File: src/rtl/lane_tx_scheduler_if.sv
// Purpose : handshake/control bundle between the TX scheduler and its neighbours
//           (request side from OS generator / transport source, control side to distributer).
// Ports   : master = request driver / distributer observer, slave = scheduler.
interface lane_tx_scheduler_if;
    // request side
    logic       link_up;
    logic       os_req;
    logic [3:0] os_sel;
    logic       td_req;
    // grant / done pulses
    logic       os_gnt;
    logic       td_gnt;
    logic       os_done;
    logic       td_done;
    // distributer controls
    logic       enable_t;
    logic [3:0] d_sel;
    logic       data_os;
    logic       busy;

    modport master (
        output link_up, os_req, os_sel, td_req,
        input  os_gnt, td_gnt, os_done, td_done, enable_t, d_sel, data_os, busy
    );

    modport slave (
        input  link_up, os_req, os_sel, td_req,
        output os_gnt, td_gnt, os_done, td_done, enable_t, d_sel, data_os, busy
    );
endinterface

File: src/rtl/lane_tx_scheduler.sv
// Purpose : arbitrates ordered-set bursts vs transport granules ahead of the two-lane distributer,
//           with OS priority bounded by a starvation limit.
// Latency : all outputs registered; request seen in IDLE -> grant pulse 1 clk later, bursts back-to-back.
// Backpr. : requests are levels sampled only at decision points; link_up low aborts to IDLE next clk.
// Ports   : clk, rst (sync, active-high), bus (slave modport: link_up/os_req/os_sel/td_req in;
//           os_gnt/td_gnt/os_done/td_done/enable_t/d_sel/data_os/busy out).
module lane_tx_scheduler #(
    parameter int OS_LEN     = 16,
    parameter int TD_GRAN    = 8,
    parameter int STARVE_MAX = 4,
    parameter int CNT_W      = 5
) (
    input  logic                 clk,
    input  logic                 rst,
    lane_tx_scheduler_if.slave   bus
);

    localparam int SW = $clog2(STARVE_MAX + 1);

    localparam logic [CNT_W-1:0] OS_LAST   = CNT_W'(OS_LEN - 1);
    localparam logic [CNT_W-1:0] TD_LAST   = CNT_W'(TD_GRAN - 1);
    localparam logic [SW-1:0]    STARVE_LIM = SW'(STARVE_MAX);

    localparam logic [3:0] SEL_TD   = 4'h8;
    localparam logic [3:0] SEL_IDLE = 4'h0;

    typedef enum logic [1:0] {
        ST_IDLE = 2'd0,
        ST_OS   = 2'd1,
        ST_TD   = 2'd2
    } state_t;

    state_t           state_q, state_d;
    logic [CNT_W-1:0] cnt_q, cnt_d;
    logic [SW-1:0]    starve_q, starve_d;

    logic             os_gnt_q, os_gnt_d;
    logic             td_gnt_q, td_gnt_d;
    logic             os_done_q, os_done_d;
    logic             td_done_q, td_done_d;
    logic             enable_t_q, enable_t_d;
    logic [3:0]       d_sel_q, d_sel_d;
    logic             data_os_q, data_os_d;
    logic             busy_q, busy_d;

    logic             last_os;
    logic             last_td;
    logic             dec_pt;
    logic             start;

    assign last_os = (state_q == ST_OS) && (cnt_q == OS_LAST);
    assign last_td = (state_q == ST_TD) && (cnt_q == TD_LAST);
    assign dec_pt  = (state_q == ST_IDLE) || last_os || last_td;

    // Next-state, counters and starvation tracking
    always_comb begin
        state_d  = state_q;
        cnt_d    = cnt_q + CNT_W'(1);
        starve_d = starve_q;
        start    = 1'b0;

        if (!bus.link_up) begin
            state_d  = ST_IDLE;
            cnt_d    = '0;
            starve_d = '0;
        end else if (dec_pt) begin
            cnt_d = '0;
            if (!bus.td_req) begin
                starve_d = '0;
            end
            // enable_t_q low means the link has only just come back: the distributer must
            // see one enabled cycle before any burst starts.
            if (!enable_t_q) begin
                state_d = ST_IDLE;
            end else if (bus.os_req && !(bus.td_req && (starve_q == STARVE_LIM))) begin
                state_d = ST_OS;
                start   = 1'b1;
                if (bus.td_req && (starve_q != STARVE_LIM)) begin
                    starve_d = starve_q + SW'(1);
                end
            end else if (bus.td_req) begin
                state_d  = ST_TD;
                start    = 1'b1;
                starve_d = '0;
            end else begin
                state_d = ST_IDLE;
            end
        end
    end

    // Registered outputs derived from where the FSM is heading
    always_comb begin
        os_gnt_d   = start && (state_d == ST_OS);
        td_gnt_d   = start && (state_d == ST_TD);
        os_done_d  = (state_d == ST_OS) && (cnt_d == OS_LAST);
        td_done_d  = (state_d == ST_TD) && (cnt_d == TD_LAST);
        enable_t_d = bus.link_up;
        data_os_d  = (state_d == ST_TD);
        busy_d     = (state_d != ST_IDLE);
        d_sel_d    = SEL_IDLE;

        case (state_d)
            ST_OS: begin
                // The type code is captured once per burst; the reserved transport code
                // must never reach the distributer as an OS selection.
                if (start) begin
                    d_sel_d = (bus.os_sel == SEL_TD) ? SEL_IDLE : bus.os_sel;
                end else begin
                    d_sel_d = d_sel_q;
                end
            end
            ST_TD:   d_sel_d = SEL_TD;
            default: d_sel_d = SEL_IDLE;
        endcase
    end

    always_ff @(posedge clk) begin
        if (rst) begin
            state_q    <= ST_IDLE;
            cnt_q      <= '0;
            starve_q   <= '0;
            os_gnt_q   <= 1'b0;
            td_gnt_q   <= 1'b0;
            os_done_q  <= 1'b0;
            td_done_q  <= 1'b0;
            enable_t_q <= 1'b0;
            d_sel_q    <= SEL_IDLE;
            data_os_q  <= 1'b0;
            busy_q     <= 1'b0;
        end else begin
            state_q    <= state_d;
            cnt_q      <= cnt_d;
            starve_q   <= starve_d;
            os_gnt_q   <= os_gnt_d;
            td_gnt_q   <= td_gnt_d;
            os_done_q  <= os_done_d;
            td_done_q  <= td_done_d;
            enable_t_q <= enable_t_d;
            d_sel_q    <= d_sel_d;
            data_os_q  <= data_os_d;
            busy_q     <= busy_d;
        end
    end

    assign bus.os_gnt   = os_gnt_q;
    assign bus.td_gnt   = td_gnt_q;
    assign bus.os_done  = os_done_q;
    assign bus.td_done  = td_done_q;
    assign bus.enable_t = enable_t_q;
    assign bus.d_sel    = d_sel_q;
    assign bus.data_os  = data_os_q;
    assign bus.busy     = busy_q;

endmodule

File: src/flat_wrapper.sv
// flat-port wrapper written by rule: the top's interface ports become plain ports
module lane_tx_scheduler_flat 
#(
    parameter int OS_LEN     = 16,
    parameter int TD_GRAN    = 8,
    parameter int STARVE_MAX = 4,
    parameter int CNT_W      = 5
)
  (clk, rst, bus_link_up, bus_os_req, bus_os_sel, bus_td_req, bus_os_gnt, bus_td_gnt, bus_os_done, bus_td_done, bus_enable_t, bus_d_sel, bus_data_os, bus_busy);
  lane_tx_scheduler_if bus_i ();
  input  logic clk;
  input  logic rst;
  input wire logic [$bits(bus_i.link_up)-1:0] bus_link_up;
  input wire logic [$bits(bus_i.os_req)-1:0] bus_os_req;
  input wire logic [$bits(bus_i.os_sel)-1:0] bus_os_sel;
  input wire logic [$bits(bus_i.td_req)-1:0] bus_td_req;
  output wire logic [$bits(bus_i.os_gnt)-1:0] bus_os_gnt;
  output wire logic [$bits(bus_i.td_gnt)-1:0] bus_td_gnt;
  output wire logic [$bits(bus_i.os_done)-1:0] bus_os_done;
  output wire logic [$bits(bus_i.td_done)-1:0] bus_td_done;
  output wire logic [$bits(bus_i.enable_t)-1:0] bus_enable_t;
  output wire logic [$bits(bus_i.d_sel)-1:0] bus_d_sel;
  output wire logic [$bits(bus_i.data_os)-1:0] bus_data_os;
  output wire logic [$bits(bus_i.busy)-1:0] bus_busy;
  assign bus_i.link_up = bus_link_up;
  assign bus_i.os_req = bus_os_req;
  assign bus_i.os_sel = bus_os_sel;
  assign bus_i.td_req = bus_td_req;
  assign bus_os_gnt = bus_i.os_gnt;
  assign bus_td_gnt = bus_i.td_gnt;
  assign bus_os_done = bus_i.os_done;
  assign bus_td_done = bus_i.td_done;
  assign bus_enable_t = bus_i.enable_t;
  assign bus_d_sel = bus_i.d_sel;
  assign bus_data_os = bus_i.data_os;
  assign bus_busy = bus_i.busy;
  lane_tx_scheduler #(.OS_LEN(OS_LEN), .TD_GRAN(TD_GRAN), .STARVE_MAX(STARVE_MAX), .CNT_W(CNT_W)) u_core (.clk(clk), .rst(rst), .bus(bus_i));
endmodule
File: config.mk
export PLATFORM = ihp-sg13g2
export DESIGN_NAME = lane_tx_scheduler_flat
export DESIGN_NICKNAME = d
export VERILOG_FILES = /design/src/rtl/lane_tx_scheduler_if.sv /design/src/rtl/lane_tx_scheduler.sv /design/src/flat_wrapper.sv
export SDC_FILE = /design/constraint.sdc
export NUM_CORES = 1
export LEC_CHECK = 0
export BUFFER_PORTS_ARGS = -buffer_cell sg13g2_buf_2
export CORE_AREA = 20 20 83 86
export CTS_BUF_LIST = sg13g2_buf_16
export DETAILED_ROUTE_END_ITERATION = 8
export DIE_AREA = 0 0 103 106
export GPL_TIMING_DRIVEN = 0
export PLACE_DENSITY_LB_ADDON = 0.15
export SLEW_MARGIN = 20
export SYNTH_ARGS = -nofsm -noshare
export SYNTH_HDL_FRONTEND = slang
export SYNTH_SLANG_ARGS = --single-unit
File: constraint.sdc
create_clock -name clk -period 2.16 [get_ports clk]
set_input_delay 0.216 -clock clk [delete_from_list [all_inputs] [get_ports clk]]
set_output_delay 0.216 -clock clk [all_outputs]
set_load 0.05 [all_outputs]
==> impl_results.md, run 1 <==
* Power Internal at 0.886 mW
* Kind of critical path: register to register
* Mux cell area share after synthesis at 0.0467
* GR Util Metal4 at 0.00322
* Clock Latency Late Sink at 0.13 ns
* Antenna cells at 0
* Area delta synth->final at 29.2%
* Max-fanout violation count at 0
* Max-slew violations at 0
* Core ar. at 3770 µm²
* P_sw at 0.144 mW
* Library cells used by synthesis at 26
* Site Rows at 16
* Worst reg-to-reg setup slack at 0.76 ns
* Setup Fix Bufs, Post-CTS at 0
* GP Congestion at 0.514
* Post-DR wirelength/cell at 19.8 µm
* N_taps at 0
* Seq pwr share at 0.518
* CP arrival at 1.39 ns
* Hold Crit Depth at 2
* Vias at 950
* Crit path cell chain: nand4_1 > o21ai_1 > inv_1 > o21ai_1 > nand4_1 > a221oi_1
* Detail Placement HPWL at 2480 µm
* Post-DP Area at 2270 µm²
* Largest family of logic cells by synthesized area: simple AND/OR/NAND/NOR gates
* Clock network power share at 0.446
* Hold path start: rst
* CP Max Fanout at 8
* Final instance area at 2510 µm²
* Synthesized area per cell at 16.3 µm²
* Clk_skew at 0.00135 ns
* Worst path max stage delay at 0.26 ns
* Cts repair resizes at 0
* RSZ-0062 raised after global routing: false
* Post-synthesis cell area at 1940 µm²
* Logic pwr share at 0.037
* Vias per Instance at 5.69
* PD cells at 410 nW/µm²
* Req. time, crit path at 2.15 ns
* Rel. slew slack at 0.906
* Initial antenna violation count at 0
* Fmax at 0.713 GHz
* Status: finished, final reports clean
* Die W at 103 µm
* FF-to-FF path depth at 6
* First-pass GRT wire length at 5650 µm
* Slowest CP cell: dfrbpq_1
* CTS Root Cell: buf_16
* Initial core utilization at 0.515
* Die H at 106 µm
* Maximum VDD drop at 2.32 mV
* TritonCTS clock tree: built
* Lkg Pwr at 92.7 nW
* DRT Wirelength at 3300 µm
* Critical Path Source Type: register
* Fin crit share at 0.649
* Finish-stage setup viols at 0
* Worst-path clk slew at 0.02 ns
* Simple-gate share of the synthesized area at 0.268
* Slew @ Worst Pin at 0.236 ns
* Metal4 WL at 146 µm
* Final Hold Vio Count at 0
* XOR/XNOR Fraction of Synth Area at 0.0224
* Drt drc at 0
* Tmin final at 1.40 ns
* DRT Metal2 WL at 1690 µm
* Sequential share of the synthesized area at 0.529
* Clock Sink Count at 21
* Die area at 10900 µm²
* GRT Util Overall at 0.0473
* PortBufs at 19
* Vias in the first global route at 959
* Terminus of the critical flop-to-flop path: u_core.starve_q[2]
* Layout cell share with drive strength beyond 1 at 0.150
* Hold_buf cts at 0
* #FFs+latches synth at 21
* Max_cap viols at 0
* Pin count of the biggest net entering global routing at 9
* Clk buf depth at 2
* Post-route ant nets at 0
* Grt peak-use layer: Metal2
* Final nets at 175
* WL Metal3 at 1460 µm
* Utilization of the core after routing at 0.665
* End of the worst hold path: u_core.bus.busy
* Worst R2R Start: u_core.cnt_q[3]
* Num CTS Buffers at 5
* H-tree levels at 2
* Final setup TNS at 0 ns
* Metal3 global-route usage at 0.0685
* Initial DRC Count at 53
* Compound-Gate Fraction of Synth Area at 0.0980
* Worst setup EP type: register
* Synthesized instance count at 119
* Ports at 20
* Metal2 global-route usage at 0.127
* Ys Warns at 1
* Hold Crit Class: input port to register
* GRT overflow at 0
* Pre-antenna DRT Iters at 4
* Switching power share of the total at 0.140
[metal layers]
metal / vias up / part of all wire
Metal1: 499 / -
Metal2: 426 / 0.51
Metal3: 25 / 0.44
Metal4: 0 / 0.044
Metal5: - / 0
[how the worst max path moves through the flow]
stage,cells past startpoint,slack (ns),end,start
3_5_place_dp,6,0.81,u_core.starve_q[2],u_core.cnt_q[3]
5_1_grt,6,0.68,u_core.starve_q[2],u_core.cnt_q[3]
4_1_cts,6,0.79,u_core.starve_q[2],u_core.cnt_q[3]
3_3_place_gp,6,0.89,u_core.bus.d_sel[2],u_core.cnt_q[0]
2_1_floorplan,6,1.04,u_core.starve_q[2],u_core.cnt_q[3]
6_report,6,0.76,u_core.starve_q[2],u_core.cnt_q[3]
[synthesized netlist by cell type]
library cell / number / share of area
nor2b_2: 1 / 0.0065
a22oi_1: 2 / 0.011
or4_1: 1 / 0.0075
mux2_1: 5 / 0.047
nor2b_1: 9 / 0.042
and2_1: 3 / 0.014
inv_1: 10 / 0.028
and3_1: 1 / 0.0065
nand3_1: 3 / 0.014
o21ai_1: 7 / 0.033
xor2_1: 1 / 0.0075
a221oi_1: 2 / 0.015
nand2_1: 10 / 0.037
dfrbpq_1: 21 / 0.53
or3_1: 1 / 0.0065
a21oi_1: 7 / 0.033
nor3_1: 3 / 0.014
nand4_1: 6 / 0.034
xnor2_1: 2 / 0.015
nor4_1: 1 / 0.0056
buf_1: 1 / 0.0037
nor2_1: 14 / 0.052
tiehi: 1 / 0.0037
nand2b_1: 5 / 0.023
a21o_1: 1 / 0.0065
or2_1: 1 / 0.0047
[power groups by stage]
stage | clock network (mW) | logic, mW | registers, mW
final | 0.459 | 0.0378 | 0.534
after global routing | 0.487 | 0.0424 | 0.534
after global placement | 0 | 0.0355 | 0.538
after floorplan | 0 | 0.0201 | 0.541
after CTS | 0.469 | 0.0372 | 0.533
after detailed placement | 0 | 0.0366 | 0.537
[layout by cell type (no fill, tap or decap), types with 3 or more instances in the layout]
cell and count:
and2_1 3, buf_16 5, nand2_1 10, a21oi_1 7, nand3_1 3, nor2b_1 9
inv_1 13, buf_2 19, nand2b_1 5, o21ai_1 7, mux2_1 5, nor3_1 3
nand4_1 6, dfrbpq_1 21, tiehi 21, nor2_1 14
[sequential cells by signal, summed over array words and instances (netlist names), 2 cells and up]
name              cells
u_core.bus.d_sel      4
u_core.cnt_q          5
u_core.starve_q       3
u_core.state_q        2
[logic make-up after synthesis]
family,Yosys count
and+or+nand+nor,59
DFF,21
AOI/OAI and AO/OA,19
buffers and inverters,11
muxes,5
xor gates and xnor gates,3
other,1
[worst max-delay path: cells and delay by family (launching register included)]
family / cells / cell delay, ns
flops: 1 / 0.26
simple gates: 2 / 0.40
buf+inv: 1 / 0.06
compound gates: 3 / 0.54
[through the flow]
stage / worst slack (ns) / power [mW] / hold WS [ns] / std cells
after global placement: 0.895 / 0.573 / 0.315 / 158
after floorplan: 1.04 / 0.561 / 0.269 / 139
after CTS: 0.786 / 1.04 / 0.215 / 167
after detailed placement: 0.810 / 0.574 / 0.324 / 159
after global routing: 0.676 / 1.06 / 0.220 / 167
final: 0.758 / 1.03 / 0.221 / 167
[layout make-up]
cell class | instances | area (µm²)
Sequential cell | 21 | 1030
Clock inverter | 3 | 16.3
Inverter | 10 | 54.4
Clock buffer | 5 | 227
Buffer | 1 | 7.26
Timing Repair Buffer | 20 | 180
Fill cell | 191 | 1260
Tie cell | 21 | 152
Multi-Input combinational cell | 86 | 846
No activity file was read; power rests on OpenSTA's default activity.
==> run 2, diff against run 1 <==
- clock period: 2.16 -> 1.4 ns (I/O delays scaled with it)
==> impl_results.md, run 2 (synthesis results as in run 1) <==
* Commonest non-fill, non-tap cell in the layout: tiehi
* Pre-CTS WS at 0.0502 ns
* Hold path start: rst
* Finish-stage setup viols at 0
* Fillcell total at 185
* CP arrival at 1.32 ns
* GRT overflow at 0
* Pin count of the biggest net entering global routing at 9
* Maximum VDD drop at 6.17 mV
* WL Metal3 at 1480 µm
* Max-slew violations at 0
* DRT Wirelength at 3440 µm
* Antenna cells at 0
* Worst reg-to-reg setup slack at 0.08 ns
* H-tree levels at 2
* Clk buf depth at 2
* Post-DR wirelength/cell at 19.7 µm
* Inst Count DP at 159
* Critical Path Source Type: register
* Vias in the first global route at 959
* Detail Placement HPWL at 2480 µm
* Vias at 965
* PortBufs at 19
* Kind of critical path: register to register
* Fmax at 0.759 GHz
* N_taps at 0
* Slew @ Worst Pin at 0.199 ns
* Min Hold Slack at 0.152 ns
* Terminus of the critical flop-to-flop path: u_core.bus.td_done
* Ports at 20
* Worst R2R Start: u_core.cnt_q[1]
* Req. time, crit path at 1.41 ns
* GRT Util Overall at 0.0473
* Top reg by flops: u_core.cnt_q
* Status: finished, final reports clean
* Hold Crit Depth at 2
* Hold Crit Class: input port to register
* Initial antenna violation count at 0
* Pre-antenna DRT Iters at 4
* Top sig layer: Metal4
* FF-to-FF path depth at 6
* First-pass GRT wire length at 5650 µm
* Area delta synth->final at 32.7%
* Rel. slew slack at 0.921
* TritonCTS clock tree: built
* PD cells at 618 nW/µm²
* GP Congestion at 0.514
* Core ar. at 3770 µm²
* Num CTS Buffers at 5
* Metal4 WL at 156 µm
* Drt drc at 0
* Initial core utilization at 0.515
* Clock Sink Count at 21
* Tmin final at 1.32 ns
* Die W at 103 µm
* Fin crit share at 0.941
* Clk_skew at 0.00129 ns
* Max FFs per register at 5
* Max-fanout violation count at 0
* Post-route ant nets at 0
* Post-route insts no fill at 175
* Max_cap viols at 0
* CTS Root Cell: buf_16
* Vias per Instance at 5.51
* Commonest cells after routing, fill and taps aside: tiehi (21), dfrbpq_1 (20), buf_2 (19), nor2_1 (14), inv_1 (13)
* CP Max Fanout at 5
* Initial DRC Count at 58
* Final WS setup at 0.0823 ns
* Site Rows at 16
* Clock Latency Late Sink at 0.13 ns
* Lkg Pwr at 89.6 nW
* Worst-path clk slew at 0.02 ns
* Final nets at 183
* DRT Metal2 WL at 1800 µm
* Layout cell share with drive strength beyond 1 at 0.160
* End of the worst hold path: u_core.bus.busy
* Die H at 106 µm
* Die area at 10900 µm²
* Final Hold Vio Count at 0
* Worst setup EP type: register
==> run 2: per-stage QoR <==
stage | total power, mW | util | setup TNS (ns) | area (µm²)
after floorplan | 0.865 | - | 0 | 2090
after global routing | 1.64 | 0.683 | -0.0617 | 2580
after CTS | 1.60 | 0.665 | 0 | 2510
after detailed placement | 0.885 | 0.601 | 0 | 2270
final | 1.59 | 0.683 | 0 | 2580
after global placement | 0.884 | 0.599 | 0 | 2260
==> run 2: power breakdown <==
group          switching (mW)  total [mW]  internal [mW]
Clock                   0.183       0.709          0.526
Sequential            0.00315       0.823          0.820
Combinational          0.0378      0.0616         0.0237
==> run 2: worst max-delay path by stage <==
stage                     from                  end  slack (ns)  cells after the start
2_1_floorplan  u_core.cnt_q[3]   u_core.starve_q[2]        0.28                      6
3_3_place_gp   u_core.cnt_q[0]  u_core.bus.d_sel[2]        0.13                      6
3_5_place_dp   u_core.cnt_q[3]   u_core.starve_q[2]        0.05                      6
4_1_cts        u_core.cnt_q[3]   u_core.starve_q[2]        0.03                      6
5_1_grt        u_core.cnt_q[1]   u_core.bus.td_done       -0.04                      6
6_report       u_core.cnt_q[1]   u_core.bus.td_done        0.08                      6
==> run 2: critical path: stages (launching register included) <==
cell and delay [ns]:
dfrbpq_1 0.22, and3_2 0.19, nand2_1 0.09, a221oi_1 0.18
nand2b_1 0.19, or3_1 0.23, nor2_1 0.08
==> run 2: repair_timing <==
action,4_1_cts,5_1_grt
setup buffers,0,8
resized for setup,0,2
hold endpoints to repair,0,0
hold buffers,0,0
setup endpoints to repair,0,8
==> run 2: metal layers <==
metal / vias to the layer above / track usage
Metal5: - / 0
Metal4: 0 / 0.00322
Metal1: 514 / -
Metal3: 26 / 0.0685
Metal2: 425 / 0.127
==> run 2: final cells by class <==
type / count / area (µm²) / area share
clock inverter: 3 / 16.3 / 0.00633
multi-input combinational: 86 / 846 / 0.328
clock buffer: 5 / 227 / 0.0880
buffer: 1 / 7.26 / 0.00281
timing repair buffer: 28 / 245 / 0.0950
sequential: 21 / 1030 / 0.400
tie: 21 / 152 / 0.0591
inverter: 10 / 54.4 / 0.0211
==> run 3, diff against run 2 <==
- CORE_AREA: 20 20 83 86 -> 18 18 81 84
- DIE_AREA: 0 0 103 106 -> 0 0 99 102
- HOLD_SLACK_MARGIN: not set -> 0.15
==> impl_results.md, run 3 (synthesis results as in run 1) <==
* Worst R2R Start: u_core.cnt_q[0]
* GRT overflow at 0
* Status: finished, final reports clean
* GP Congestion at 0.474
* Hold path start: bus_link_up
* Fillcell total at 210
* Req. time, crit path at 1.41 ns
* TritonCTS clock tree: built
* Final Hold Vio Count at 0
* Site Rows at 17
* Die H at 102 µm
* Max FFs per register at 5
* Pre-antenna DRT Iters at 4
* RSZ-0062 raised after global routing: true
* Vias per Instance at 5.29
* WL Metal3 at 1290 µm
* CP startpoint: u_core.cnt_q[0]
* Die area at 10100 µm²
* N_taps at 0
* CP Max Fanout at 6
* Drt drc at 0
* Ports at 20
* Initial antenna violation count at 0
* Layout cell share with drive strength beyond 1 at 0.153
* Rel. slew slack at 0.920
* Max-slew violations at 0
* Clk buf depth at 2
* Fin crit share at 0.905
* H-tree levels at 2
* Antenna cells at 0
* Max_cap viols at 0
* First-pass GRT wire length at 5150 µm
* Area delta synth->final at 30.9%
* Tmin final at 1.27 ns
* Critical Path Source Type: register
* Maximum VDD drop at 22.0 mV
* Hold Crit Class: input port to register
* Top reg by flops: u_core.cnt_q
* Initial core utilization at 0.485
* Max-fanout violation count at 0
* Vias at 900
* Worst setup EP type: register
* Final nets at 178
* Num CTS Buffers at 5
* Clock Latency Late Sink at 0.13 ns
* Commonest cells after routing, fill and taps aside: dfrbpq_1 (21), tiehi (21), buf_2 (20), nor2_1 (14), inv_1 (13)
* Core ar. at 4010 µm²
* Finish-stage setup viols at 0
* Slew @ Worst Pin at 0.201 ns
* Fmax at 0.789 GHz
* Final setup TNS at 0 ns
* CP arrival at 1.27 ns
* Cts repair resizes at 0
* Worst-path clk slew at 0.02 ns
* Kind of critical path: register to register
* PortBufs at 19
* DRT Metal2 WL at 1830 µm
* Reg area at 1030 µm²
* Multi-input logic area at 846 µm²
* Lkg Pwr at 106 nW
* Post-route ant nets at 0
* Metal4 WL at 60 µm
* PD cells at 628 nW/µm²
* Clk_skew at 0.00170 ns
* Detail Placement HPWL at 2460 µm
* DRT Wirelength at 3180 µm
* Die W at 99 µm
* GRT Util Overall at 0.0463
* Vias in the first global route at 903
* Initial DRC Count at 24
* Pin count of the biggest net entering global routing at 9
* Clock Sink Count at 21
* Post-DR wirelength/cell at 18.7 µm
* Power Total at 1.60 mW
* CTS Root Cell: buf_16
[run 3: cell types whose count changed in the layout (fill, tap and decap cells not counted), sizes merged]
| cell | delta |
|---|---|
| buf | -6 |
| dlygate4sd3 | +1 |
[run 3: worst max-delay path, stage by stage (launching register included)]
cell	delay, ns
dfrbpq_1	0.23
and3_1	0.21
nand2_1	0.10
a221oi_1	0.15
nand2b_1	0.16
or3_1	0.22
nor2_1	0.08
[run 3: per-stage QoR]
step           instance area, µm²  hold slack, ns   util  std cells  worst slack (ns)
2_1_floorplan                2090           0.193      -        139             0.277
3_3_place_gp                 2260           0.281  0.564        158             0.135
3_5_place_dp                 2270           0.282  0.566        159             0.106
4_1_cts                      2530           0.231  0.630        168            0.0837
5_1_grt                      2540           0.256  0.634        170           -0.0234
6_report                     2540           0.240  0.634        170             0.133
[run 3: per-layer routing]
layer | part of all wire | track usage
Metal2 | 0.57 | 0.120
Metal3 | 0.41 | 0.0699
Metal5 | 0 | 0
Metal4 | 0.019 | 0
[run 3: cell type report]
cell class,instances,area share
clock inverters,3,0.00642
flip-flops and latches,21,0.404
inverters,10,0.0214
clock buffers,5,0.0892
multi-input cells,86,0.332
tie cells,21,0.0599
plain buffers,1,0.00285
repair buffers,23,0.0835
[run 3: what timing repair did]
| action | CTS | global route |
|---|---|---|
| setup buffers | 0 | 2 |
| hold buffers | 1 | 0 |
| endpoints found under the setup margin | 0 | 5 |
| hold endpoints to repair | 2 | 0 |
[run 3: worst paths after layout]
check	end	slack (ns)	cells after the start
setup reg to reg	u_core.bus.td_done	0.13	6
setup / recovery	u_core.bus.td_done	0.13	6
hold reg to reg	u_core.starve_q[2]	0.32	2
hold / removal	u_core.bus.busy	0.24	3
[run 3: where the power goes]
group	switching [mW]	total (mW)	internal, mW
sequential	0.00305	0.823	0.820
combinational	0.0361	0.0597	0.0236
clock	0.189	0.714	0.526
total	0.228	1.60	1.37
